`src/rtl/sound_pkg.sv`:
```
// sound_pkg: shared definitions for the tone generator.
//   state_t        - FSM state encoding (IDLE, PLAY, GAP)
//   FREQ_W         - width of the sound_freq / freq_q half-period code
//   DEF_*          - default timing values for a 25 MHz clock
//   max_int()      - helper used to size counters from parameters
package sound_pkg;

    typedef enum logic [1:0] {
        IDLE = 2'd0,
        PLAY = 2'd1,
        GAP  = 2'd2
    } state_t;

    localparam int FREQ_W           = 10;
    localparam int DEF_PRESCALE     = 25;          // 1 us per sound_freq LSB at 25 MHz
    localparam int DEF_DURATION_CYC = 12_500_000;  // 0.5 s tone
    localparam int DEF_GAP_CYC      = 2_500_000;   // hold-off after each tone

    function automatic int max_int(input int a, input int b);
        return (a > b) ? a : b;
    endfunction

endpackage

```
`src/rtl/tone_divider.sv`:
```
// tone_divider: square-wave generator for one tone.
//   clk, resetN - clock, asynchronous active-low reset
//   run         - high while the tone is playing; low clears all state
//   freq_q      - latched half period in PRESCALE units (0 = never toggle)
//   tone_out    - square wave, 0 in the first run cycle
// The half period is freq_q*PRESCALE cycles. It is realised as a prescaler
// (PRESCALE cycles per unit) feeding a unit counter (freq_q units per half
// period), so the product is never formed and cannot be truncated.
module tone_divider
    import sound_pkg::*;
#(
    parameter int PRESCALE = DEF_PRESCALE
) (
    input  logic              clk,
    input  logic              resetN,
    input  logic              run,
    input  logic [FREQ_W-1:0] freq_q,
    output logic              tone_out
);

    localparam int PRE_W = (PRESCALE > 1) ? $clog2(PRESCALE) : 1;

    logic [PRE_W-1:0]  pre_q,  pre_d;
    logic [FREQ_W-1:0] unit_q, unit_d;
    logic              tone_q, tone_d;

    always_comb begin
        pre_d  = pre_q;
        unit_d = unit_q;
        tone_d = tone_q;
        if (!run) begin
            pre_d  = '0;
            unit_d = '0;
            tone_d = 1'b0;
        end else if (freq_q != '0) begin
            if (pre_q == PRE_W'(PRESCALE - 1)) begin
                pre_d = '0;
                if (unit_q == freq_q - FREQ_W'(1)) begin
                    unit_d = '0;
                    tone_d = ~tone_q;
                end else begin
                    unit_d = unit_q + FREQ_W'(1);
                end
            end else begin
                pre_d = pre_q + PRE_W'(1);
            end
        end
    end

    always_ff @(posedge clk or negedge resetN) begin
        if (!resetN) begin
            pre_q  <= '0;
            unit_q <= '0;
            tone_q <= 1'b0;
        end else begin
            pre_q  <= pre_d;
            unit_q <= unit_d;
            tone_q <= tone_d;
        end
    end

    // Gating with run keeps the output low in the first GAP cycle even if
    // the last PLAY edge toggled the flop; the flop clears one cycle later.
    assign tone_out = tone_q & run;

endmodule

```
`src/rtl/sound_tone_gen.sv`:
```
// sound_tone_gen: plays one fixed-length square-wave tone per request.
//   clk, resetN  - clock, asynchronous active-low reset
//   enable_sound - request level; a rising edge (vs. registered copy) starts a tone
//   sound_freq   - half period in PRESCALE units, latched at request; 0 = ignore
//   tone_out     - square wave to the audio pin
//   busy         - high during PLAY and GAP
//   done         - one-cycle pulse in the first GAP cycle
// Requests are only honoured when the FSM was already IDLE in the sampling
// cycle; anything seen during PLAY/GAP is dropped, never queued.
module sound_tone_gen
    import sound_pkg::*;
#(
    parameter int PRESCALE     = DEF_PRESCALE,
    parameter int DURATION_CYC = DEF_DURATION_CYC,
    parameter int GAP_CYC      = DEF_GAP_CYC
) (
    input  logic              clk,
    input  logic              resetN,
    input  logic              enable_sound,
    input  logic [FREQ_W-1:0] sound_freq,
    output logic              tone_out,
    output logic              busy,
    output logic              done
);

    localparam int CNT_MAX = max_int(max_int(DURATION_CYC, GAP_CYC), 2);
    localparam int CNT_W   = $clog2(CNT_MAX);

    state_t            state_q, state_d;
    logic [CNT_W-1:0]  cnt_q,   cnt_d;
    logic [FREQ_W-1:0] freq_q,  freq_d;
    logic              en_q,    en_d;
    logic              req;

    assign req = enable_sound & ~en_q;

    always_comb begin
        state_d = state_q;
        cnt_d   = cnt_q;
        freq_d  = freq_q;
        en_d    = enable_sound;
        case (state_q)
            IDLE: begin
                if (req && (sound_freq != '0)) begin
                    freq_d  = sound_freq;
                    state_d = PLAY;
                    cnt_d   = '0;
                end
            end
            PLAY: begin
                if (cnt_q == CNT_W'(DURATION_CYC - 1)) begin
                    state_d = GAP;
                    cnt_d   = '0;
                end else begin
                    cnt_d = cnt_q + CNT_W'(1);
                end
            end
            GAP: begin
                if (cnt_q == CNT_W'(GAP_CYC - 1)) begin
                    state_d = IDLE;
                    cnt_d   = '0;
                end else begin
                    cnt_d = cnt_q + CNT_W'(1);
                end
            end
            default: begin
                state_d = IDLE;
                cnt_d   = '0;
            end
        endcase
    end

    // en_q resets high so a request level held through reset does not fire.
    always_ff @(posedge clk or negedge resetN) begin
        if (!resetN) begin
            state_q <= IDLE;
            cnt_q   <= '0;
            freq_q  <= '0;
            en_q    <= 1'b1;
        end else begin
            state_q <= state_d;
            cnt_q   <= cnt_d;
            freq_q  <= freq_d;
            en_q    <= en_d;
        end
    end

    assign busy = (state_q != IDLE);
    assign done = (state_q == GAP) && (cnt_q == '0);

    tone_divider #(
        .PRESCALE (PRESCALE)
    ) u_tone_divider (
        .clk      (clk),
        .resetN   (resetN),
        .run      (state_q == PLAY),
        .freq_q   (freq_q),
        .tone_out (tone_out)
    );

endmodule

```
`config.mk`:
```
export PLATFORM = asap7
export DESIGN_NAME = sound_tone_gen
export DESIGN_NICKNAME = d
export VERILOG_FILES = /design/src/rtl/sound_pkg.sv /design/src/rtl/tone_divider.sv /design/src/rtl/sound_tone_gen.sv
export SDC_FILE = /design/constraint.sdc
export NUM_CORES = 1
export LEC_CHECK = 0
export BUFFER_PORTS_ARGS = -buffer_cell BUFx2_ASAP7_75t_R
export CAP_MARGIN = 30
export CORE_AREA = 1 1 14.7 14.9
export CORNER = TC
export DETAILED_ROUTE_END_ITERATION = 6
export DIE_AREA = 0 0 15.7 15.9
export PLACE_DENSITY_LB_ADDON = 0.3
export SETUP_SLACK_MARGIN = 15.0
export SLEW_MARGIN = 20
export SYNTH_ARGS = -nofsm -noshare
export SYNTH_HDL_FRONTEND = slang
export SYNTH_SLANG_ARGS = --single-unit
```
`constraint.sdc`:
```
# times in ps, capacitances in fF
create_clock -name clk -period 1080 [get_ports clk]
set_clock_uncertainty 5 [all_clocks]
set_input_delay 162 -clock clk [delete_from_list [all_inputs] [get_ports clk]]
set_output_delay 162 -clock clk [all_outputs]
set_load 1 [all_outputs]
```
==> results_dict.tcl, run 1 <==
set metrics [dict create \
    tns_ps 0 \
    io_buffers 15 \
    syn2layout_area_growth_pct 13.6 \
    setup_viol 0 \
    viasPerCell 6.56 \
    post-dp-hpwl_um 602 \
    ys_seq_area_share_pct 44.1 \
    fin_crit_sh_pct 45.5 \
    antennaDiodeCount 0 \
    ys_seq_elements 53 \
    post_route_cells_drive_above_1_share_pct 23.1 \
    required_ps 913 \
    drc 0 \
    coreArea_um2 188 \
    critPathKind "reg2out" \
    cts_buffers 5 \
    post-cts-setup-buffers 0 \
    clock_latency_ps 61 \
    cp_max_fo 4 \
    grt_use_total_pct 4.12 \
    wl_per_cell_um 1.74 \
    clkSinkCount 53 \
    synth_warnings 1 \
    grt_pass1_wl_mm 1.36 \
    vdd_drop_max_v 0.000823 \
    wl_um 832 \
    cp-start-kind "flip-flop" \
    layout_min_cycle_time_ps 491 \
    drt_first_pass_iters 2 \
    power.density_mw_per_mm2 3730 \
    grt_setup_unrepaired "no" \
    overflow 0 \
    vias 3140 \
    cp.arrival_ps 324 \
    final_nets 389 \
    drt-initial-drc-count 63 \
    clkTransAtPathRegs_ps 31 \
    outcome "finished, final reports clean" \
    syn_area_per_cell_um2 0.147 \
    grt_max_degree 54 \
    clock.fmax_ghz 2.03 \
    fin_util_pct 27.5 \
    ys_types 32 \
    holdWs_ps 64.9 \
    grt_pass1_vias 2899 \
    detail-route-antenna-nets 0 \
    cts_resized 0 \
    cts_hold_buf 0 \
    clockBufferDepth 2 \
    die_h_um 15.9 \
    end_kind "output pin" \
    synth.area.top_cells "DFFASRHQNx1 (44%), XNOR2x2 (4.9%), AO21x1 (4.6%), NAND2x1 (4.4%), OR3x1 (4.4%)" \
    netlist_instances 311 \
    slew_headroom_pct 45.3 \
    cts_tree "built" \
    num_io_pins 16 \
    yosysTopAreaCell "DFFASRHQNx1" \
    die_x_um 15.7 \
    htreeDepth 2 \
    maxSlewViolCount 0 \
    tightestPinTransition_ps 175 \
    synthesis.area_um2 45.6 \
    fp-row-count 51 \
    leakage_nw 33.9 \
    drv_cap 0 \
    hp-class "reg2reg" \
    final_hold_viol_count 0 \
    clockRootBuffer "BUFx4" \
    place.gp.congestion 0.554 \
    yosysTopAreaCellShare_pct 44.1 \
    dieArea_um2 250 \
    start_util_pct 24.2 \
]
[Yosys cell counts]
| library cell | n |
|---|---|
| AND2x4 | 1 |
| OA211x2 | 7 |
| OR3x1 | 23 |
| AO221x1 | 1 |
| TIEHIx1 | 1 |
| BUFx6f | 3 |
| BUFx3 | 2 |
| XNOR2x2 | 14 |
| OA21x2 | 7 |
| OR5x1 | 4 |
| OR4x1 | 12 |
| NAND2x1 | 23 |
| AOI221x1 | 1 |
| NOR3x1 | 2 |
| NAND3x1 | 1 |
| OR2x2 | 8 |
| DFFASRHQNx1 | 53 |
| NOR2x1 | 18 |
| AND5x1 | 3 |
| AO21x1 | 24 |
| AND3x1 | 22 |
| BUFx2 | 5 |
| AO32x1 | 5 |
| XOR2x2 | 6 |
| AND2x2 | 16 |
| OA31x2 | 1 |
| AND4x1 | 8 |
| INVx1 | 21 |
| OAI21x1 | 12 |
| AOI21x1 | 4 |
| AO22x2 | 2 |
| AND5x2 | 1 |
[metrics by stage]
stage / std cells / setup WS [ps] / total power, mW / area, um2
after global routing: 479 / 577 / 0.201 / 51.8
after global placement: 471 / 623 / 0.164 / 51.0
after floorplan: 363 / 663 / 0.157 / 47.9
after detailed placement: 471 / 620 / 0.165 / 51.0
after CTS: 479 / 586 / 0.194 / 51.8
final: 479 / 589 / 0.193 / 51.8
[area by class of cell]
| class | count | area, um2 |
|---|---|---|
| well taps | 102 | 2.97 |
| multi-input cells | 226 | 23.5 |
| tie cells | 53 | 2.32 |
| fillers | 845 | 136 |
| clock buffers | 6 | 0.583 |
| inverters | 21 | 0.919 |
| repair buffers | 16 | 1.18 |
| flip-flops and latches | 53 | 20.1 |
| clock inverters | 2 | 0.175 |
[cell families after synthesis]
| family | count (synthesis) | synth area share (%) |
|---|---|---|
| xor+xnor | 20 | 7.04 |
| compound gates | 64 | 15.2 |
| other cells | 1 | 0.0960 |
| flops | 53 | 44.1 |
| simple gates | 142 | 29.4 |
| buf+inv | 31 | 4.16 |
[cells in the final DEF, fill, tap and decap left out, types with 12 or more instances in the layout]
| cell | Yosys | routed |
|---|---|---|
| DFFASRHQNx1 | 53 | 53 |
| BUFx2 | 5 | 16 |
| OR4x1 | 12 | 12 |
| AND3x1 | 22 | 22 |
| NOR2x1 | 18 | 18 |
| OAI21x1 | 12 | 12 |
| NAND2x1 | 23 | 23 |
| AND2x2 | 16 | 16 |
| OR3x1 | 23 | 23 |
| AO21x1 | 24 | 24 |
| XNOR2x2 | 14 | 14 |
| TIEHIx1 | 1 | 53 |
| INVx1 | 21 | 21 |
[worst max-delay path, stage by stage, from the launching register on]
cell and delay, ps:
DFFASRHQNx1 81, AND4x1 43, AND5x1 42, AND5x1 43, AND4x1 33, BUFx2 22
[state kept, by name, summed over array words and instances, names as in the netlist]
name                   count
cnt_q                     24
freq_q                    10
u_tone_divider.unit_q     10
u_tone_divider.pre_q       5
state_q                    2
en_q                       1
u_tone_divider.tone_q      1
[report_power, final]
group | switching (mW) | internal (mW)
Combinational | 0.0351 | 0.0470
Clock | 0.0193 | 0.0104
Sequential | 0.0187 | 0.0626
Total | 0.0731 | 0.120
[worst paths after layout]
path / start / endpoint / slack, ps / depth (start not counted)
setup / recovery: cnt_q[6] / done / 589 / 5
hold / removal: cnt_q[21] / cnt_q[21] / 65 / 1
setup reg to reg: cnt_q[3] / cnt_q[19] / 673 / 5
hold reg to reg: cnt_q[21] / cnt_q[21] / 65 / 1
max in group asynchronous: resetN / en_q / 860 / 2
min in group asynchronous: resetN / u_tone_divider.unit_q[6] / 133 / 2
[routing by layer]
layer,wire length (um),up-vias,track usage (%)
M4,35,16,1.12
M6,0,0,0
M7,0,-,0
M5,13,0,0.650
M2,354,1841,9.45
M1,-,1177,-
M3,428,106,8.67
Power figures use the tool's default switching activity.
==> inputs of run 2 (changes only) <==
Settings changed: ABC_AREA set to 1, CORE_AREA 1 1 14.7 14.9 to 1 1 15.9 16.1, DIE_AREA 0 0 15.7 15.9 to 0 0 16.9 17.1.
Clock period 1080 ps to 500 ps, I/O delays scaled along.
==> run 2 against run 1 <==
First-iteration DRC count grew 22%; clock power increased to 2.7 times the previous value; critical path depth up 4; register-to-register slack got worse by 570 ps; combinational power fell by 90%; worst setup slack lost 490 ps; wire length grew 27%; flip-flop and latch count unchanged; non-clock buffer count is 1 higher; largest cell class unchanged; highest routed layer unchanged.
==> results_dict.tcl, run 2 <==
set metrics [dict create \
    outcome "finished, final reports clean" \
    final_common_cell "INVx1" \
    coreArea_um2 221 \
    critPathKind "reg2reg" \
    synthArstFlopShare_pct 100 \
    power.density_mw_per_mm2 2850 \
    layout_min_cycle_time_ps 401 \
    drt-initial-drc-count 77 \
    synth.area.top_cells "DFFASRHQNx1 (37%), NAND2x1 (7.7%), XOR2x2 (5.6%), OAI21x1 (5.1%), NOR2x1 (4.7%)" \
    cts_resized 0 \
    post_route_cells_drive_above_1_share_pct 20.2 \
    cts_tree "built" \
    clockRootBuffer "BUFx4" \
    vdd_drop_max_v 0.00107 \
    clock.fmax_ghz 2.50 \
    io_buffers 15 \
    final_nets 483 \
    required_ps 535 \
    whs_path_depth 1 \
    fin_util_pct 27.9 \
    place_area_um2 60.4 \
    htreeDepth 2 \
    post-synth-top-count-cell "INVx1" \
    detail-route-antenna-nets 0 \
    final_cell_mix "INVx1 (56), DFFASRHQNx1 (53), TIEHIx1 (53)" \
    end_kind "flip-flop" \
    leakage_nw 49.8 \
    drt_first_pass_iters 2 \
    largest_register "cnt_q" \
    startpoint "state_q[1]" \
    setup_viol 0 \
    fin_crit_sh_pct 80.1 \
    fin_area_um2 61.4 \
    synthesis.area_um2 54.4 \
    start_util_pct 24.7 \
    r2r_slack_ps 99 \
    ys_types 35 \
    cp_max_fo 11 \
    cts_buffers 5 \
    clock_latency_ps 61 \
    wl_per_cell_um 1.82 \
    reg2regPathDepth 9 \
    wl_mm 1.06 \
    num_io_pins 16 \
    die_h_um 17.1 \
    hp-class "in2reg" \
    netlist_instances 403 \
    cts_hold_buf 0 \
    fp-row-count 55 \
    slew_headroom_pct 40.0 \
    yosys_most_used_dff "DFFASRHQNx1" \
    grt_use_total_pct 4.54 \
    finalPower_mw 0.175 \
    die_x_um 16.9 \
    clockBufferDepth 2 \
    grt_pass1_wl_mm 1.71 \
    grt_setup_unrepaired "no" \
    dieArea_um2 289 \
    largest_reg_flops 24 \
    ys_seq_elements 53 \
    viasPerCell 6.24 \
    vias 3626 \
    tns_ps 0 \
    antennaDiodeCount 0 \
    ys_seq_area_share_pct 37.0 \
    post-cts-setup-buffers 0 \
    clkTransAtPathRegs_ps 30 \
    maxSlewViolCount 0 \
    yosysTopAreaCellShare_pct 37.0 \
    netlist_top_cells_count "INVx1 (56), DFFASRHQNx1 (53), NAND2x1 (48)" \
    r2r_start "state_q[1]" \
    endpoint "cnt_q[23]" \
    clkSinkCount 53 \
    tightestPinTransition_ps 192 \
    place.gp.congestion 0.546 \
    final_hold_viol_count 0 \
    grt_pass1_vias 3449 \
    drc 0 \
    overflow 0 \
    yosysTopAreaCell "DFFASRHQNx1" \
    cp.arrival_ps 436 \
    post-dp-hpwl_um 814 \
    syn_area_per_cell_um2 0.135 \
    drv_cap 0 \
    top_regs "cnt_q: 24 flops, freq_q: 10 flops, u_tone_divider.unit_q: 10 flops" \
    cp-start-kind "flip-flop" \
    grt_max_degree 33 \
    syn2layout_area_growth_pct 13.0 \
    worstReg2RegEnd "cnt_q[23]" \
    synth_warnings 1 \
]
## run 2: routing by layer
layer | global-route usage, % | up-vias | wire length [um]
M7 | 0 | - | 0
M6 | 0 | 0 | 0
M5 | 1.16 | 0 | 21
M4 | 1.09 | 19 | 47
M3 | 9.46 | 112 | 551
M2 | 10.3 | 2077 | 437
M1 | - | 1418 | -
## run 2: cells by family (layout without fill, tap and decap cells)
group | Yosys count | count (layout) | share of synthesized area, %
AOI/OAI and AO/OA | 94 | 94 | 19.6
xor gates and xnor gates | 22 | 22 | 6.52
buffers and inverters | 66 | 82 | 6.01
DFF | 53 | 53 | 37.0
other | 1 | 53 | 0.0805
and+or+nand+nor | 167 | 167 | 30.8
## run 2: how the worst min path moves through the flow
stage                                       start                      end  slack (ps)
after floorplan                            resetN                     en_q          43
after global placement    u_tone_divider.pre_q[3]  u_tone_divider.pre_q[3]          57
after detailed placement                cnt_q[10]                cnt_q[10]          58
after CTS                            enable_sound                     en_q           6
after global routing                 enable_sound                     en_q           3
final                                enable_sound                     en_q           8
## run 2: report_power, final
| part | leakage (nW) | internal, mW | switching, mW |
|---|---|---|---|
| Combinational | 39.3 | 0.00167 | 0.00661 |
| Sequential | 9.17 | 0.0863 | 0.0000272 |
| Clock | 1.38 | 0.0399 | 0.0405 |
| Total | 49.8 | 0.128 | 0.0471 |
## run 2: cell type report
cell class,count,area [um2]
Fill cell,1021,159
Sequential cell,53,20.1
Timing Repair Buffer,17,1.27
Inverter,57,2.52
Clock buffer,8,1.06
Tap cell,110,3.21
Multi-Input combinational cell,283,31.0
Tie cell,53,2.32
## run 2: through the flow
step	instances	hold slack, ps	setup WS, ps
after CTS	581	5.62	101
after detailed placement	573	58.1	100
after floorplan	455	43.3	130
after global routing	581	3.31	81.7
final	581	8.34	99.4
after global placement	573	57.5	109
## run 2: worst max-delay path, stage by stage (launching register included)
cell         delay [ps]
DFFASRHQNx1          85
INVx1                22
NOR2x1               36
NOR2x1               35
INVx1                24
OA21x2               27
NOR3x1               35
INVx1                67
OAI21x1              26
OAI22x1              16
==> inputs of run 3 (changes only) <==
Settings changed: ABC_AREA 1 to 0, CORE_AREA 1 1 15.9 16.1 to 1 1 14.7 14.9, DIE_AREA 0 0 16.9 17.1 to 0 0 15.7 15.9.
Clock period 500 ps to 364 ps, I/O delays scaled along.
==> run 3 against run 2 <==
Via count shrank 8.8%; worst setup slack lost 91 ps; clock-buffer cell count shrank 1; sequential share of layout area grew 3.3 points; critical path depth shrank 4; flip-flop and latch count is the same; critical path type is now reg2out; largest cell class unchanged.
==> results_dict.tcl, run 3 (synthesis gave the netlist of run 1 again) <==
set metrics [dict create \
    outcome "finished, final reports clean" \
    largest_reg_flops 24 \
    post_route_cells_drive_above_1_share_pct 31.8 \
    htreeDepth 2 \
    place.gp.congestion 0.555 \
    drc 0 \
    hp-class "in2reg" \
    whs_path_depth 2 \
    die_h_um 15.9 \
    clock.fmax_ghz 2.81 \
    critPathKind "reg2out" \
    start_util_pct 24.2 \
    drt-initial-drc-count 102 \
    fin_util_pct 29.7 \
    min_to "en_q" \
    seq_area_um2 20.1 \
    tightestPinTransition_ps 98.1 \
    clockRootBuffer "BUFx4" \
    fin_crit_sh_pct 97.6 \
    clkTransAtPathRegs_ps 31 \
    reg2regPathDepth 7 \
    cts_buffers 5 \
    drt-m2-wl_um 378 \
    route.m3.wl_um 487 \
    fp-row-count 51 \
    m4_wirelength_um 47 \
    final_nets 430 \
    final_cell_mix "DFFASRHQNx1 (53), TIEHIx1 (53), BUFx3 (40)" \
    io_buffers 15 \
    viasPerCell 6.36 \
    grt_max_degree 36 \
    required_ps 304 \
    slew_headroom_pct 69.3 \
    cp-start-kind "flip-flop" \
    drv_cap 0 \
    die_x_um 15.7 \
    layout_min_cycle_time_ps 355 \
    grt_pass1_wl_mm 1.49 \
    wl_per_cell_um 1.77 \
    cp.arrival_ps 296 \
    slowest_delay_ps 66 \
    crit_chain "AND4x1 -> AND5x1 -> AND5x1 -> AND4x1 -> BUFx3" \
    nFillCells 919 \
    vias 3308 \
    num_io_pins 16 \
    dieArea_um2 250 \
    largest_register "cnt_q" \
    r2r_start "cnt_q[0]" \
    final_hold_viol_count 0 \
    worstReg2RegEnd "cnt_q[17]" \
    maxSlewViolCount 0 \
    multi_input_area_um2 23.9 \
    grt_setup_unrepaired "yes" \
    coreArea_um2 188 \
    wl_um 922 \
    holdWs_ps 4.54 \
    cts_tree "built" \
    clockBufferDepth 2 \
    setup_viol 0 \
    vdd_drop_max_v 0.00288 \
    clkSinkCount 53 \
    leakage_nw 41.2 \
    r2r_slack_ps 20 \
    clock_latency_ps 61 \
    detail-route-antenna-nets 0 \
    top_regs "cnt_q: 24 flops, freq_q: 10 flops, u_tone_divider.unit_q: 10 flops" \
    hold_start "enable_sound" \
    post-dp-hpwl_um 673 \
    drt_first_pass_iters 2 \
    end_kind "output pin" \
    overflow 0 \
    power.density_mw_per_mm2 11200 \
    grt_pass1_vias 3085 \
    antennaDiodeCount 0 \
    critPathSlowestCell "DFFASRHQNx1" \
    cp_max_fo 2 \
    grt_use_total_pct 4.56 \
    syn2layout_area_growth_pct 22.5 \
]
==> run 3: critical path: cells and delay by family, from the launching register on <==
kind	cells	cell delay, ps
buffers and inverters	1	20
DFF	1	66
and+or+nand+nor	4	149
==> run 3: worst max-delay path by stage <==
stage                    from                    end  slack [ps]  cells after the start
floorplan            cnt_q[2]              cnt_q[17]           4                      8
global placement    freq_q[2]  u_tone_divider.tone_q           9                      7
detailed placement  freq_q[3]  u_tone_divider.tone_q           6                      7
CTS                  cnt_q[8]                   done           3                      5
global route         cnt_q[8]                   done          -2                      5
finish               cnt_q[8]                   done           9                      5
==> run 3: where the power goes <==
| group | total, mW | internal, mW | switching, mW |
|---|---|---|---|
| combinational | 0.309 | 0.176 | 0.133 |
| clock | 0.0938 | 0.0381 | 0.0557 |
| sequential | 0.225 | 0.186 | 0.0391 |
==> run 3: per-stage QoR <==
stage | setup slack, ps | TNS (ps) | std cells | area, um2 | power (mW)
floorplan | 3.77 | 0 | 363 | 48.0 | 0.466
global placement | 8.72 | 0 | 493 | 53.1 | 0.511
detailed placement | 6.04 | 0 | 493 | 53.1 | 0.513
CTS | 3.43 | 0 | 514 | 55.1 | 0.622
global route | -1.64 | -1.64 | 520 | 55.8 | 0.654
finish | 8.66 | 0 | 520 | 55.8 | 0.628
==> run 3: cell type report <==
class	instances	share of cell area (%)
clock inverters	1	0.131
inverters	21	1.65
flip-flops and latches	53	36.0
repair buffers	57	8.62
clock buffers	7	1.36
tie cells	53	4.15
well taps	102	5.33
multi-input cells	226	42.8
==> run 3: metal layers <==
| layer | vias up | global-route usage, % | part of all wire [%] |
|---|---|---|---|
| M5 | 0 | 0.600 | 0.98 |
| M4 | 18 | 1.06 | 5.1 |
| M3 | 133 | 9.89 | 53 |
| M6 | 0 | 0 | 0 |
| M7 | - | 0 | 0 |
| M1 | 1259 | - | - |
| M2 | 1898 | 10.4 | 41 |
==> run 3: what timing repair did <==
item	4_1_cts	5_1_grt
setup buffers	11	6
resized for setup	2	3
cloned	0	0
hold buffers	2	0
pin swaps	3	15
setup endpoints to repair	7	7
endpoints found under the hold margin	6	0
